File: src/rtl/decod_acelp_pkg.sv
`default_nettype none
// +----------------------------------------------------------------------------+
// | Module      : decod_acelp_pkg                                              |
// | Description : Shared constants, FSM state encoding and Q15 saturating math |
// |               helpers for the ACELP algebraic code vector decoder.         |
// | Revision    : 1.0 - initial release                                        |
// +----------------------------------------------------------------------------+
package decod_acelp_pkg;

    localparam int L_SUBFR  = 40;   // subframe length in samples
    localparam int NB_PULSE = 4;    // pulses per subframe

    localparam logic signed [15:0] AMP_POS = 16'sd8191;
    localparam logic signed [15:0] AMP_NEG = -16'sd8192;

    localparam logic signed [15:0] MAX_16 = 16'sh7FFF;
    localparam logic signed [15:0] MIN_16 = 16'sh8000;

    typedef enum logic [2:0] {
        S_IDLE     = 3'd0,
        S_FILL     = 3'd1,
        S_SHARP_RD = 3'd2,
        S_SHARP_WR = 3'd3,
        S_DONE     = 3'd4
    } state_t;

    // Q15 multiply: (a*b)>>15. The only product that overflows 16 bits is
    // -32768 * -32768, which clamps to +32767.
    function automatic logic signed [15:0] mult16(input logic signed [15:0] a,
                                                  input logic signed [15:0] b);
        logic signed [31:0] prod;
        prod = a * b;
        if (prod == 32'sh4000_0000) begin
            return MAX_16;
        end
        return prod[30:15];
    endfunction

    // 16-bit saturating add.
    function automatic logic signed [15:0] add16(input logic signed [15:0] a,
                                                 input logic signed [15:0] b);
        logic [16:0] sum;
        sum = {a[15], a} + {b[15], b};
        if (sum[16] != sum[15]) begin
            return sum[16] ? MIN_16 : MAX_16;
        end
        return sum[15:0];
    endfunction

endpackage
`default_nettype wire

File: src/rtl/decod_acelp_if.sv
`default_nettype none
// +----------------------------------------------------------------------------+
// | Module      : decod_acelp_if                                               |
// | Description : Request / scratch-memory bus of the ACELP code vector        |
// |               decoder. slave = decoder side, master = subframe controller  |
// |               and scratch memory side.                                     |
// | Revision    : 1.0 - initial release                                        |
// |                                                                            |
// | Signals: start (1-cycle request pulse), sign[3:0], index[12:0], t0[7:0],   |
// |          sharp[15:0], memIn[31:0] (read data, 1 cycle after address),      |
// |          memReadAddr[11:0], memWriteAddr[11:0], memOut[31:0], memWriteEn,  |
// |          done (1-cycle completion pulse).                                  |
// +----------------------------------------------------------------------------+
interface decod_acelp_if;
    import decod_acelp_pkg::*;

    logic                start;
    logic [NB_PULSE-1:0] sign;
    logic [12:0]         index;
    logic [7:0]          t0;
    logic [15:0]         sharp;
    logic [31:0]         memIn;
    logic [11:0]         memReadAddr;
    logic [11:0]         memWriteAddr;
    logic [31:0]         memOut;
    logic                memWriteEn;
    logic                done;

    modport slave (
        input  start, sign, index, t0, sharp, memIn,
        output memReadAddr, memWriteAddr, memOut, memWriteEn, done
    );

    modport master (
        output start, sign, index, t0, sharp, memIn,
        input  memReadAddr, memWriteAddr, memOut, memWriteEn, done
    );

endinterface
`default_nettype wire

File: src/rtl/decod_acelp_pos.sv
`default_nettype none
// +----------------------------------------------------------------------------+
// | Module      : decod_acelp_pos                                              |
// | Description : Combinational expansion of the 13-bit pulse index and 4-bit  |
// |               sign word into four pulse positions and amplitudes.          |
// |               Tracks: pos0=5*p0, pos1=5*p1+1, pos2=5*p2+2, pos3=5*p3+3+j.  |
// | Revision    : 1.0 - initial release                                        |
// |                                                                            |
// | Ports: i_sign[3:0]  pulse signs (1 -> +8191, 0 -> -8192)                   |
// |        i_index[12:0] packed positions {p3, j, p2, p1, p0}                  |
// |        o_pos[k]     6-bit sample position of pulse k                       |
// |        o_amp[k]     16-bit signed amplitude of pulse k                     |
// +----------------------------------------------------------------------------+
module decod_acelp_pos
    import decod_acelp_pkg::*;
(
    input  logic [NB_PULSE-1:0]            i_sign,
    input  logic [12:0]                    i_index,
    output logic [NB_PULSE-1:0][5:0]       o_pos,
    output logic [NB_PULSE-1:0][15:0]      o_amp
);

    logic [2:0] w_p0;
    logic [2:0] w_p1;
    logic [2:0] w_p2;
    logic [2:0] w_p3;
    logic       w_j;

    assign w_p0 = i_index[2:0];
    assign w_p1 = i_index[5:3];
    assign w_p2 = i_index[8:6];
    assign w_j  = i_index[9];
    assign w_p3 = i_index[12:10];

    // 5*p computed as 4*p + p.
    assign o_pos[0] = {1'b0, w_p0, 2'b00} + {3'b000, w_p0};
    assign o_pos[1] = {1'b0, w_p1, 2'b00} + {3'b000, w_p1} + 6'd1;
    assign o_pos[2] = {1'b0, w_p2, 2'b00} + {3'b000, w_p2} + 6'd2;
    assign o_pos[3] = {1'b0, w_p3, 2'b00} + {3'b000, w_p3} + 6'd3 + {5'b00000, w_j};

    for (genvar k = 0; k < NB_PULSE; k++) begin : g_amp
        assign o_amp[k] = i_sign[k] ? AMP_POS : AMP_NEG;
    end

endmodule
`default_nettype wire

File: src/rtl/decod_acelp.sv
`default_nettype none
// +----------------------------------------------------------------------------+
// | Module      : decod_acelp                                                  |
// | Description : ACELP decoder algebraic code vector builder. Writes the      |
// |               40-sample code vector (4 signed pulses) into scratch memory  |
// |               starting at CODE_BASE, then optionally applies in-place      |
// |               pitch sharpening code[i] += sharp*code[i-t0] for t0<=i<40.   |
// | Revision    : 1.0 - initial release                                        |
// |                                                                            |
// | Config macro: DECOD_ACELP_SHARP_EN - include the pitch sharpening phase.   |
// |               Without it t0/sharp/memIn are ignored, memReadAddr stays 0.  |
// |                                                                            |
// | Ports: clk, reset (sync, active-high)                                      |
// |        bus (decod_acelp_if.slave): start/sign/index/t0/sharp request,      |
// |        memIn read data, memReadAddr/memWriteAddr/memOut/memWriteEn         |
// |        scratch port, done completion pulse.                                |
// +----------------------------------------------------------------------------+
module decod_acelp
    import decod_acelp_pkg::*;
#(
    parameter logic [11:0] CODE_BASE = 12'h400
) (
    input  logic         clk,
    input  logic         reset,
    decod_acelp_if.slave bus
);

    localparam logic [5:0] FILL_END = 6'(L_SUBFR);

    state_t                     r_state;
    logic [NB_PULSE-1:0]        r_sign;
    logic [12:0]                r_index;
    logic [5:0]                 r_n;          // next fill sample index
    logic [11:0]                r_memWriteAddr;
    logic [31:0]                r_memOut;
    logic                       r_memWriteEn;
    logic                       r_done;

    logic [NB_PULSE-1:0]        w_selSign;
    logic [12:0]                w_selIndex;
    logic [NB_PULSE-1:0][5:0]   w_pos;
    logic [NB_PULSE-1:0][15:0]  w_amp;
    logic [5:0]                 w_idx;
    logic [15:0]                w_cAmp;

`ifdef DECOD_ACELP_SHARP_EN
    localparam logic [5:0] SHARP_END = 6'(L_SUBFR - 1);

    logic [7:0]                 r_t0;
    logic [15:0]                r_sharp;
    logic [5:0]                 r_i;          // sample being sharpened
    logic [11:0]                r_memReadAddr;
    logic [5:0]                 w_rdOffset;
    logic [15:0]                w_sharpVal;
    logic                       w_unusedBits;
`else
    logic                       w_unusedBits;
`endif

    // The first sample is written on the same edge that accepts start, so
    // positions are decoded straight from the request while idle and from the
    // latched copy afterwards.
    assign w_selSign  = (r_state == S_IDLE) ? bus.sign  : r_sign;
    assign w_selIndex = (r_state == S_IDLE) ? bus.index : r_index;

    decod_acelp_pos u_pos (
        .i_sign  (w_selSign),
        .i_index (w_selIndex),
        .o_pos   (w_pos),
        .o_amp   (w_amp)
    );

`ifdef DECOD_ACELP_SHARP_EN
    always_comb begin
        w_idx = 6'd0;
        if (r_state == S_FILL) begin
            w_idx = r_n;
        end else if (r_state != S_IDLE) begin
            w_idx = r_i;
        end
    end
`else
    assign w_idx = (r_state == S_IDLE) ? 6'd0 : r_n;
`endif

    // Pulse amplitude at sample w_idx; tracks never collide so at most one hit.
    always_comb begin
        w_cAmp = 16'd0;
        for (int k = 0; k < NB_PULSE; k++) begin
            if (w_pos[k] == w_idx) begin
                w_cAmp = w_amp[k];
            end
        end
    end

`ifdef DECOD_ACELP_SHARP_EN
    assign w_rdOffset   = r_i + 6'd1 - r_t0[5:0];
    assign w_sharpVal   = add16(w_cAmp, mult16(bus.memIn[15:0], r_sharp));
    assign w_unusedBits = ^bus.memIn[31:16];

    // Read data only arrives in the write cycle, so the sharpened sample is
    // formed combinationally from memIn rather than registered.
    assign bus.memOut      = (r_state == S_SHARP_WR) ? {{16{w_sharpVal[15]}}, w_sharpVal}
                                                     : r_memOut;
    assign bus.memReadAddr = r_memReadAddr;
`else
    assign w_unusedBits    = ^{bus.memIn, bus.t0, bus.sharp};
    assign bus.memOut      = r_memOut;
    assign bus.memReadAddr = 12'd0;
`endif

    assign bus.memWriteAddr = r_memWriteAddr;
    assign bus.memWriteEn   = r_memWriteEn;
    assign bus.done         = r_done;

    always_ff @(posedge clk) begin
        if (reset) begin
            r_state        <= S_IDLE;
            r_sign         <= '0;
            r_index        <= '0;
            r_n            <= '0;
            r_memWriteAddr <= '0;
            r_memOut       <= '0;
            r_memWriteEn   <= 1'b0;
            r_done         <= 1'b0;
`ifdef DECOD_ACELP_SHARP_EN
            r_t0           <= '0;
            r_sharp        <= '0;
            r_i            <= '0;
            r_memReadAddr  <= '0;
`endif
        end else begin
            case (r_state)
                S_IDLE: begin
                    r_memWriteEn <= 1'b0;
                    r_done       <= 1'b0;
                    if (bus.start) begin
                        r_sign         <= bus.sign;
                        r_index        <= bus.index;
`ifdef DECOD_ACELP_SHARP_EN
                        r_t0           <= bus.t0;
                        r_sharp        <= bus.sharp;
`endif
                        r_memWriteEn   <= 1'b1;
                        r_memWriteAddr <= CODE_BASE;
                        r_memOut       <= {{16{w_cAmp[15]}}, w_cAmp};
                        r_n            <= 6'd1;
                        r_state        <= S_FILL;
                    end
                end

                S_FILL: begin
                    if (r_n == FILL_END) begin
                        r_memWriteEn <= 1'b0;
                        r_n          <= 6'd0;
`ifdef DECOD_ACELP_SHARP_EN
                        if (r_t0 < 8'(L_SUBFR)) begin
                            r_i           <= r_t0[5:0];
                            r_memReadAddr <= CODE_BASE;
                            r_state       <= S_SHARP_RD;
                        end else begin
                            r_done  <= 1'b1;
                            r_state <= S_DONE;
                        end
`else
                        r_done  <= 1'b1;
                        r_state <= S_DONE;
`endif
                    end else begin
                        r_memWriteEn   <= 1'b1;
                        r_memWriteAddr <= CODE_BASE + {6'd0, r_n};
                        r_memOut       <= {{16{w_cAmp[15]}}, w_cAmp};
                        r_n            <= r_n + 6'd1;
                    end
                end

`ifdef DECOD_ACELP_SHARP_EN
                S_SHARP_RD: begin
                    r_memWriteEn   <= 1'b1;
                    r_memWriteAddr <= CODE_BASE + {6'd0, r_i};
                    r_memReadAddr  <= 12'd0;
                    r_state        <= S_SHARP_WR;
                end

                S_SHARP_WR: begin
                    r_memWriteEn <= 1'b0;
                    if (r_i == SHARP_END) begin
                        r_done  <= 1'b1;
                        r_state <= S_DONE;
                    end else begin
                        r_i           <= r_i + 6'd1;
                        r_memReadAddr <= CODE_BASE + {6'd0, w_rdOffset};
                        r_state       <= S_SHARP_RD;
                    end
                end
`endif

                S_DONE: begin
                    r_done       <= 1'b0;
                    r_memWriteEn <= 1'b0;
                    r_state      <= S_IDLE;
                end

                default: begin
                    r_done       <= 1'b0;
                    r_memWriteEn <= 1'b0;
                    r_state      <= S_IDLE;
                end
            endcase
        end
    end

endmodule
`default_nettype wire

File: src/flat_wrapper.sv
// flat-port wrapper written by rule: the top's interface ports become plain ports
module decod_acelp_flat import decod_acelp_pkg::*;
#(
    parameter logic [11:0] CODE_BASE = 12'h400
)
  (clk, reset, bus_start, bus_sign, bus_index, bus_t0, bus_sharp, bus_memIn, bus_memReadAddr, bus_memWriteAddr, bus_memOut, bus_memWriteEn, bus_done);
  decod_acelp_if bus_i ();
  input  logic clk;
  input  logic reset;
  input wire logic [$bits(bus_i.start)-1:0] bus_start;
  input wire logic [$bits(bus_i.sign)-1:0] bus_sign;
  input wire logic [$bits(bus_i.index)-1:0] bus_index;
  input wire logic [$bits(bus_i.t0)-1:0] bus_t0;
  input wire logic [$bits(bus_i.sharp)-1:0] bus_sharp;
  input wire logic [$bits(bus_i.memIn)-1:0] bus_memIn;
  output wire logic [$bits(bus_i.memReadAddr)-1:0] bus_memReadAddr;
  output wire logic [$bits(bus_i.memWriteAddr)-1:0] bus_memWriteAddr;
  output wire logic [$bits(bus_i.memOut)-1:0] bus_memOut;
  output wire logic [$bits(bus_i.memWriteEn)-1:0] bus_memWriteEn;
  output wire logic [$bits(bus_i.done)-1:0] bus_done;
  assign bus_i.start = bus_start;
  assign bus_i.sign = bus_sign;
  assign bus_i.index = bus_index;
  assign bus_i.t0 = bus_t0;
  assign bus_i.sharp = bus_sharp;
  assign bus_i.memIn = bus_memIn;
  assign bus_memReadAddr = bus_i.memReadAddr;
  assign bus_memWriteAddr = bus_i.memWriteAddr;
  assign bus_memOut = bus_i.memOut;
  assign bus_memWriteEn = bus_i.memWriteEn;
  assign bus_done = bus_i.done;
  decod_acelp #(.CODE_BASE(CODE_BASE)) u_core (.clk(clk), .reset(reset), .bus(bus_i));
endmodule
File: config.mk
export PLATFORM = ihp-sg13g2
export DESIGN_NAME = decod_acelp_flat
export DESIGN_NICKNAME = d
export VERILOG_FILES = /design/src/rtl/decod_acelp_pkg.sv /design/src/rtl/decod_acelp_if.sv /design/src/rtl/decod_acelp_pos.sv /design/src/rtl/decod_acelp.sv /design/src/flat_wrapper.sv
export SDC_FILE = /design/constraint.sdc
export NUM_CORES = 1
export LEC_CHECK = 0
export BUFFER_PORTS_ARGS = -buffer_cell sg13g2_buf_2
export CORE_ASPECT_RATIO = 1.75
export CORE_MARGIN = 20
export CORE_UTILIZATION = 43
export CTS_CLUSTER_SIZE = 5
export DETAILED_ROUTE_END_ITERATION = 10
export GPL_TIMING_DRIVEN = 0
export HOLD_SLACK_MARGIN = 0.05
export PLACE_DENSITY = 0.72
export SKIP_CTS_REPAIR_TIMING = 1
export SLEW_MARGIN = 20
export SYNTH_ARGS = -nofsm -noshare
export SYNTH_HDL_FRONTEND = slang
export SYNTH_SLANG_ARGS = --single-unit
File: constraint.sdc
create_clock -name clk -period 1.68 [get_ports clk]
set_input_delay 0.252 -clock clk [delete_from_list [all_inputs] [get_ports clk]]
set_output_delay 0.252 -clock clk [all_outputs]
set_load 0.01 [all_outputs]
# Word-level counts from Yosys, hierarchy flattened
# Cells that the tools add are included.
[totals] regBits=72 inputBits=76 elab_cells=61 out_inout_bits=58
[op_classes] n_mux=26 bitwise=1 n_eq_ne=9 reduce_logical=7 add_sub_neg=10
[ops] operator="two-way mux 16 bit" count=8
[ops] operator="two-way mux 32 bit" count=2
[ops] operator="one-hot mux 32 bit (2 select lines)" count=1
[ops] operator="adder 5 x 3 -> 6 bit" count=4
[ops] operator="equality test 6 bit" count=4
[ops] operator="two-way mux 12 bit" count=2
[ops] operator="one-hot mux 12 bit (2 select lines)" count=1
[ops] operator="two-way mux 6 bit" count=3
[ops] operator="two-way mux 13 bit" count=1
[ops] operator="adder 11 x 6 -> 12 bit, first input constant" count=1
[ops] operator="adder 6 x 1 -> 6 bit, second input constant" count=2
[ops] operator="adder 6 x 2 -> 6 bit, second input constant" count=2
[ops] operator="one-hot mux 6 bit (2 select lines)" count=1
[ops] operator="adder 6 x 1 -> 6 bit" count=1
[ops] operator="equality test 6 bit, second input constant" count=1
[ops] operator="two-way mux 3 bit" count=2
[ops] operator="one-hot mux 3 bit (2 select lines)" count=1
[ops] operator="AND reduction 2 bit" count=3
[ops] operator="two-way mux 4 bit" count=1
[ops] operator="inequality test 2 bit, second input constant" count=2
[ops] operator="equality test 3 x 1 -> 1 bit, second input constant" count=1
[ops] operator="zero test 3 bit" count=1
[ops] operator="AND reduction 3 bit" count=1
[ops] operator="two-way mux 1 bit" count=2
[ops] operator="other kinds (5)" count=5

# Longest topological paths before layout
# Gate-level depths: netlist of run 1.
[logic_depth] word_depth=10 depth_mapped=9

# Hierarchy
# Synthesis of run 1 repeated with hierarchy kept, for this count alone.
[hier_totals] cells_unflattened=606 hier_area_um2=8052.0
[by_module_without_submodules] module="decod_acelp" area_per_inst_um2=7186.5 cells_per_inst=500 n_inst=1
[by_module_without_submodules] module="decod_acelp_pos" area_per_inst_um2=865.4 cells_per_inst=106 n_inst=1

# Least setup slack after synthesis of run 1
# No wires, ideal clock.
[synth_path] path_type="reg-to-reg" start="reg u_core.r_state[0]" end="reg u_core.r_memOut[12], in the netlist u_core.bus.memOut[12]" required_ns=1.541 slack_ns=0.342 stages_incl_launch_ff=9 path_buffers=1 t_arrival_ns=1.199 cell_sequence="dfrbpq_1 > buf_16 > nor2_2 > mux2_1 > a221oi_1 > xor2_1 > nor4_2 > a221oi_1 > a221oi_1"
[synth_via] elab_chain_len=10
[synth_lines] element="start, declared" line="decod_acelp.sv:30" source="state_t r_state;"
[synth_lines] element="start signal, assigned" line="decod_acelp.sv:118" source="r_state <= S_IDLE;"
[synth_lines] element="start signal, assigned" line="decod_acelp.sv:148" source="r_state <= S_FILL;"
[synth_lines] element="start signal, assigned" line="decod_acelp.sv:167" source="r_state <= S_DONE;"
[synth_lines] element="parallel branches: the longest is 10 deep, another holds adder 5 x 3 -> 6 bit"
[synth_lines] element="end signal, assigned" line="decod_acelp.sv:146" source="r_memOut <= {{16{w_cAmp[15]}}, w_cAmp};"
[synth_lines] element="end signal, assigned" line="decod_acelp.sv:172" source="r_memOut <= {{16{w_cAmp[15]}}, w_cAmp};"
[synth_lines] element="end, declared" line="decod_acelp.sv:35" source="logic [31:0] r_memOut;"
# Parallel ways; which one is timed is not known. The select of a mux whose other input is x is not followed.
# A chain may end at the register's enable or synchronous reset.

# Final worst setup path of run 1
[layout_path] start="reg u_core.r_state[0]" end="reg u_core.r_memOut[30], in the netlist u_core.bus.memOut[30]"
# Same word-level chain as after synthesis.

==> results.toml, run 1 <==
[clock_network]
numCtsBuffers = 9
cts_max_path_buffers = 2
cts.htree.levels = 3
path_clk_slew_ns = 0.03
clkLatencyLatePin_ns = 0.18
cts-root-buf = "buf_8"
cts_tree = "done"
clkSinkCount = 36

[placement]
placed_area_sq_um = 6265
routabilityCongestion = 0.5565
dp_hpwl_mm = 10.29
numPortBuffers = 59

[grt]
grt_max_degree = 9
grt_usage = 0.07824
antenna_found_initial = 0
grt_overflow = 0
grt_pass1_wl_mm = 19.38
grt_pass1_vias = 2908

[worst_setup_path]
worstSetupStartpointType = "flop"
rr_startpoint = "u_core.r_state[0]$_SDFFE_PP0P_"
cp_cell_sequence = "buf_16, buf_16, nor2_2, buf_8, mux2_1, a221oi_1, xor2_1, nor4_2, a22oi_1, a221oi_1"
worst_path_max_delay_cell = "dfrbpq_2"
max_stage_delay_ns = 0.20
rr_worst_depth = 10
crit_required_ns = 1.71
path_class = "reg2reg"
arrival_ns = 1.64
worstPathMaxFanout = 6
critPathLaunch = "u_core.r_state[0]$_SDFFE_PP0P_"
rr_endpoint = "u_core.bus.memOut[30]$_SDFFE_PP0P_"
ff2ff_setup_slack_ns = 0.07
critPathCaptureType = "flop"

[timing]
finalSetupViolations = 0
slew_violations = 0
worstMarginPinSlew_ns = 0.2673
rsz0062_at_grt = "true"
fanout_violations = 0
min_period_ns = 1.605
final-hold-violation-count = 0
skew_ns = 0.003462
slew_headroom = 0.8934
period_share = 0.9554
max_clock_freq_ghz = 0.6230

[logic_synthesis]
synth_top_area_frac = 0.3425
syn_area_per_cell_sq_um = 13.31
synthDistinctLibCells = 37
synth_cells = 387
synth_seq_area_share = 0.3425
ys_ff_latch = 36
ys_top_cells_by_count = "buf_1 (55), nand2_1 (49), dfrbpq_1 (36), a21oi_1 (35), nor2_1 (25)"
synth_top_area_cell = "dfrbpq_1"
yosys-top-cells-area = "dfrbpq_1 (34%), buf_1 (7.8%), nand2_1 (6.9%)"
synth_flop_cell = "dfrbpq_1"
yosysWarnings = 1
synth_area_sq_um = 5149
synth_most_common_cell = "buf_1"

[worst_hold_path]
holdPathEnd = "u_core.bus.memOut[30]$_SDFFE_PP0P_"
hold_class = "in2reg"
whs_path_depth = 2
hp-start = "reset"

[die]
die_y_um = 184.8
n_tap_cell = 0
die_area_sq_um = 22670
start_util = 0.4459
fp-row-count = 37
ios = 134
core_area_sq_um = 11550
die_w_um = 122.7

[route]
first_pass_iters = 4
drtIter0Drc = 289
post_drt_wl_per_cell_um = 23.54
ant_nets = 0
drcViolationCount = 0
drt_wl_total_mm = 12.86
vias = 3087
vias_per_cell = 5.654

[cells_and_area]
fillers = 696
fin_area_sq_um = 6662
antennaDiodeCount = 0
area_growth_pct = 29.39
utilization = 0.5770
layout-drive-gt1-share = 0.1905
layout.nets = 620

[power_and_ir_drop]
p_sw_frac = 0.2177
p_int_w = 0.001808
switchingPower_w = 0.0005031
ir_drop_mv = 4.867
p_per_area_nw_per_um2 = 346.9
clkPwrFrac = 0.282
p_leak_nw = 331.6
comb_power_share = 0.189
power_frac_seq = 0.530

[job]
maxCapViolCount = 0

[run_status]
outcome = "finished clean"
worst max path at each step:
| stage | to | slack [ns] |
|---|---|---|
| 2_1_floorplan | u_core.bus.memOut[12]$_SDFFE_PP0P_ | 0.34 |
| 5_1_grt | u_core.bus.memWriteAddr[1]$_SDFFE_PP0P_ | -0.04 |
| 4_1_cts | u_core.r_index[0]$_SDFFE_PP0P_ | -0.50 |
| 3_3_place_gp | u_core.bus.memOut[30]$_SDFFE_PP0P_ | 0.13 |
| 3_5_place_dp | u_core.r_index[0]$_SDFFE_PP0P_ | -0.49 |
| 6_report | u_core.bus.memOut[30]$_SDFFE_PP0P_ | 0.07 |
sequential cells by signal (all words and copies together), names as in the netlist:
| register | count |
|---|---|
| u_core.r_index | 13 |
| u_core.bus.memWriteAddr | 7 |
| u_core.r_n | 6 |
| u_core.r_sign | 4 |
| u_core.bus.memOut | 2 |
| u_core.r_state | 2 |
| u_core.bus.done | 1 |
| u_core.bus.memWriteEn | 1 |
worst max-delay path, delay by kind of cell, from the launching register on:
kind / cells / cell delay [ns]
AO/OA/AOI/OAI: 3 / 0.46
multiplexers: 1 / 0.15
buffers and inverters: 3 / 0.25
XOR/XNOR: 1 / 0.13
AND/OR/NAND/NOR: 2 / 0.27
flip-flops: 1 / 0.20
metal layers:
| metal | track usage | wire, um |
|---|---|---|
| Metal2 | 0.2333 | 7205 |
| Metal3 | 0.09367 | 4608 |
| Metal4 | 0.007621 | 1041 |
| Metal5 | 0 | 0 |
power groups by stage:
stage / clock (W) / combinational, W / sequential, W
floorplan: 0 / 0.000251 / 0.00123
global placement: 0 / 0.000373 / 0.00124
detailed placement: 0 / 0.000406 / 0.00123
CTS: 0.000668 / 0.000408 / 0.00122
global route: 0.000706 / 0.000477 / 0.00123
finish: 0.000651 / 0.000436 / 0.00122
logic make-up (layout without fill, tap and decap cells):
logic type,Yosys count,in the layout,synth area share
AO/OA/AOI/OAI,80,80,0.1592
XOR/XNOR,20,20,0.05638
buffers and inverters,88,196,0.1469
flip-flops,36,36,0.3425
multiplexers,9,9,0.03242
other,2,53,0.002819
AND/OR/NAND/NOR,152,152,0.2597
cell usage in the layout (no fill, tap or decap), drive strengths merged:
cell type / Yosys / layout
tiehi: 1 / 36
and3: 2 / 2
dlygate4sd2: 1 / 1
or4: 4 / 4
buf: 73 / 177
and4: 1 / 1
a21oi: 35 / 35
or3: 1 / 1
a22oi: 14 / 14
o21ai: 16 / 16
a221oi: 8 / 8
dfrbpq: 36 / 36
nor3: 16 / 16
xor2: 5 / 5
nand4: 1 / 1
a21o: 7 / 7
nor4: 7 / 7
and2: 8 / 8
mux2: 9 / 9
nor2b: 15 / 15
nand3b: 4 / 4
nand2b: 5 / 5
or2: 2 / 2
nor2: 26 / 26
tielo: 1 / 17
inv: 14 / 18
nand2: 50 / 50
nand3: 10 / 10
xnor2: 15 / 15
metrics by stage:
stage                     setup TNS [ns]  total power (W)  worst slack, ns  instances  hold slack, ns
final                                  0         0.002311          0.07486        546          0.2514
after global routing            -0.05994         0.002410         -0.03864        546          0.2413
after CTS                         -6.042         0.002299          -0.4964        539          0.2334
after detailed placement          -5.845         0.001639          -0.4856        526          0.2911
after global placement                 0         0.001610           0.1339        497          0.2797
after floorplan                        0         0.001485           0.3424        438          0.2766
layout make-up:
type / instances / area [sq um] / share of cell area
buffer: 74 / 682.2 / 0.1024
timing repair buffer: 95 / 892.7 / 0.1340
clock inverter: 4 / 21.77 / 0.003268
tie: 53 / 384.7 / 0.05773
multi-input combinational: 261 / 2625 / 0.3941
sequential: 36 / 1767 / 0.2653
inverter: 14 / 76.20 / 0.01144
clock buffer: 9 / 212.3 / 0.03186
Power figures use the tool's default switching activity.
==> run 2: changes to the inputs <==
BUFFER_PORTS_ARGS = -buffer_cell sg13g2_buf_4   (was -buffer_cell sg13g2_buf_2)
CELL_PAD_IN_SITES_DETAIL_PLACEMENT = 1   (was not set)
CELL_PAD_IN_SITES_GLOBAL_PLACEMENT = 1   (was not set)
CORE_UTILIZATION = 37   (was 43)
PLACE_DENSITY = not set   (was 0.72)
PLACE_DENSITY_LB_ADDON = 0.1   (was not set)
==> results.toml, run 2 (synthesis results as in run 1) <==
[run_status]
outcome = "finished clean"

[timing]
max_clock_freq_ghz = 0.6178
worstMarginPinSlew_ns = 0.2644
min_period_ns = 1.619
fin_ws_ns = 0.06148
period_share = 0.9634
skew_ns = 0.003992
slew_headroom = 0.8946
finalSetupViolations = 0
final-hold-violation-count = 0
fanout_violations = 0
rsz0062_at_grt = "true"
slew_violations = 0

[route]
post_drt_wl_per_cell_um = 26.72
drcViolationCount = 0
wl_metal4_um = 956
vias_per_cell = 5.545
vias = 3044
wl_metal2_mm = 8.080
ant_nets = 0
first_pass_iters = 4
drt_wl_total_mm = 14.67
metal3_length_mm = 5.631
drtIter0Drc = 181

[power_and_ir_drop]
ir_drop_mv = 5.337
p_leak_nw = 386.7
p_per_area_nw_per_um2 = 338.3

[clock_network]
cts.htree.levels = 3
clkLatencyLatePin_ns = 0.18
clkSinkCount = 36
cts-root-buf = "buf_8"
cts_max_path_buffers = 2
path_clk_slew_ns = 0.03
cts_tree = "done"
numCtsBuffers = 9

[placement]
numPortBuffers = 59
routabilityCongestion = 0.4870
place_inst = 526
dp_hpwl_mm = 11.95
placed_area_sq_um = 6586
place_ws_ns = -0.6848

[worst_setup_path]
worstSetupStartpointType = "flop"
worstPathMaxFanout = 5
crit_required_ns = 1.71
path_class = "reg2reg"
arrival_ns = 1.65
critPathCaptureType = "flop"

[cells_and_area]
layout.nets = 623
final_common_cell = "buf_1"
antennaDiodeCount = 0
max_flop_register = "u_core.r_index"
fillers = 1007
area_growth_pct = 36.54
largest_reg_flops = 13
final_cell_mix = "buf_1 (83), buf_4 (68), nand2_1 (49), tiehi (36)"
fin_area_sq_um = 7031
layout-drive-gt1-share = 0.1913
fin_cells = 549

[grt]
grt_overflow = 0
grt_usage = 0.08112
grt_pass1_vias = 3001
antenna_found_initial = 0
grt_max_degree = 9
grt_pass1_wl_mm = 22.12

[die]
core_area_sq_um = 13430
n_tap_cell = 0
fp-row-count = 40
die_w_um = 129.2
die_y_um = 196.1
start_util = 0.3835
ios = 134
die_area_sq_um = 25330

[worst_hold_path]
hold_class = "in2reg"

[job]
maxCapViolCount = 0
==> run 2: changes by cell type in the layout (fill, tap and decap cells not counted), sizes merged <==
cell,delta
buf,+3
==> run 2: final timing paths <==
check	start	endpoint	slack, ns	cells past startpoint
setup / recovery	u_core.r_state[0]$_SDFFE_PP0P_	u_core.bus.memOut[12]$_SDFFE_PP0P_	0.06	10
setup reg to reg	u_core.r_state[0]$_SDFFE_PP0P_	u_core.bus.memOut[12]$_SDFFE_PP0P_	0.06	10
hold reg to reg	u_core.bus.memWriteAddr[3]$_SDFFE_PP0P_	u_core.bus.memWriteAddr[3]$_SDFFE_PP0P_	0.30	2
hold / removal	reset	u_core.bus.memOut[30]$_SDFFE_PP0P_	0.25	2
==> run 2: where the power goes <==
part	switching (W)	internal, W	total [W]
Clock	0.000261	0.000400	0.000662
Sequential	0.0000221	0.00120	0.00122
Combinational	0.000242	0.000249	0.000492
Total	0.000526	0.00185	0.00238
==> run 2: critical path, cell delays in order, from the launching register on <==
cell and delay, ns:
dfrbpq_2 0.20, buf_16 0.08, buf_16 0.07, nor2_2 0.09, buf_2 0.11, mux2_1 0.15
a221oi_1 0.16, xor2_1 0.12, nor4_2 0.24, a221oi_1 0.12, a221oi_1 0.13
==> run 2: routing by layer <==
metal | GRT usage | vias to the layer above | share of wire
Metal1 | - | 1567 | -
Metal2 | 0.2249 | 1381 | 0.55
Metal3 | 0.1062 | 96 | 0.38
Metal4 | 0.005006 | 0 | 0.065
Metal5 | 0 | - | 0
==> run 2: cell type report <==
class | count | area (sq um) | area share
multi-input cells | 261 | 2625 | 0.3734
flip-flops and latches | 36 | 1765 | 0.2511
tie cells | 53 | 384.7 | 0.05471
repair buffers | 98 | 1248 | 0.1775
inverters | 14 | 76.20 | 0.01084
clock inverters | 4 | 21.77 | 0.003097
plain buffers | 74 | 696.7 | 0.09910
clock buffers | 9 | 212.3 | 0.03019
==> run 2: through the flow <==
stage | setup TNS, ns | utilization | hold slack (ns) | power, W
final | 0 | 0.5236 | 0.2532 | 0.002379
after global routing | -0.09306 | 0.5236 | 0.2393 | 0.002487
after CTS | -10.25 | 0.5080 | 0.2410 | 0.002372
after detailed placement | -10.08 | 0.4905 | 0.2989 | 0.001696
after global placement | 0 | 0.4749 | 0.2824 | 0.001666
after floorplan | 0 | - | 0.2766 | 0.001485
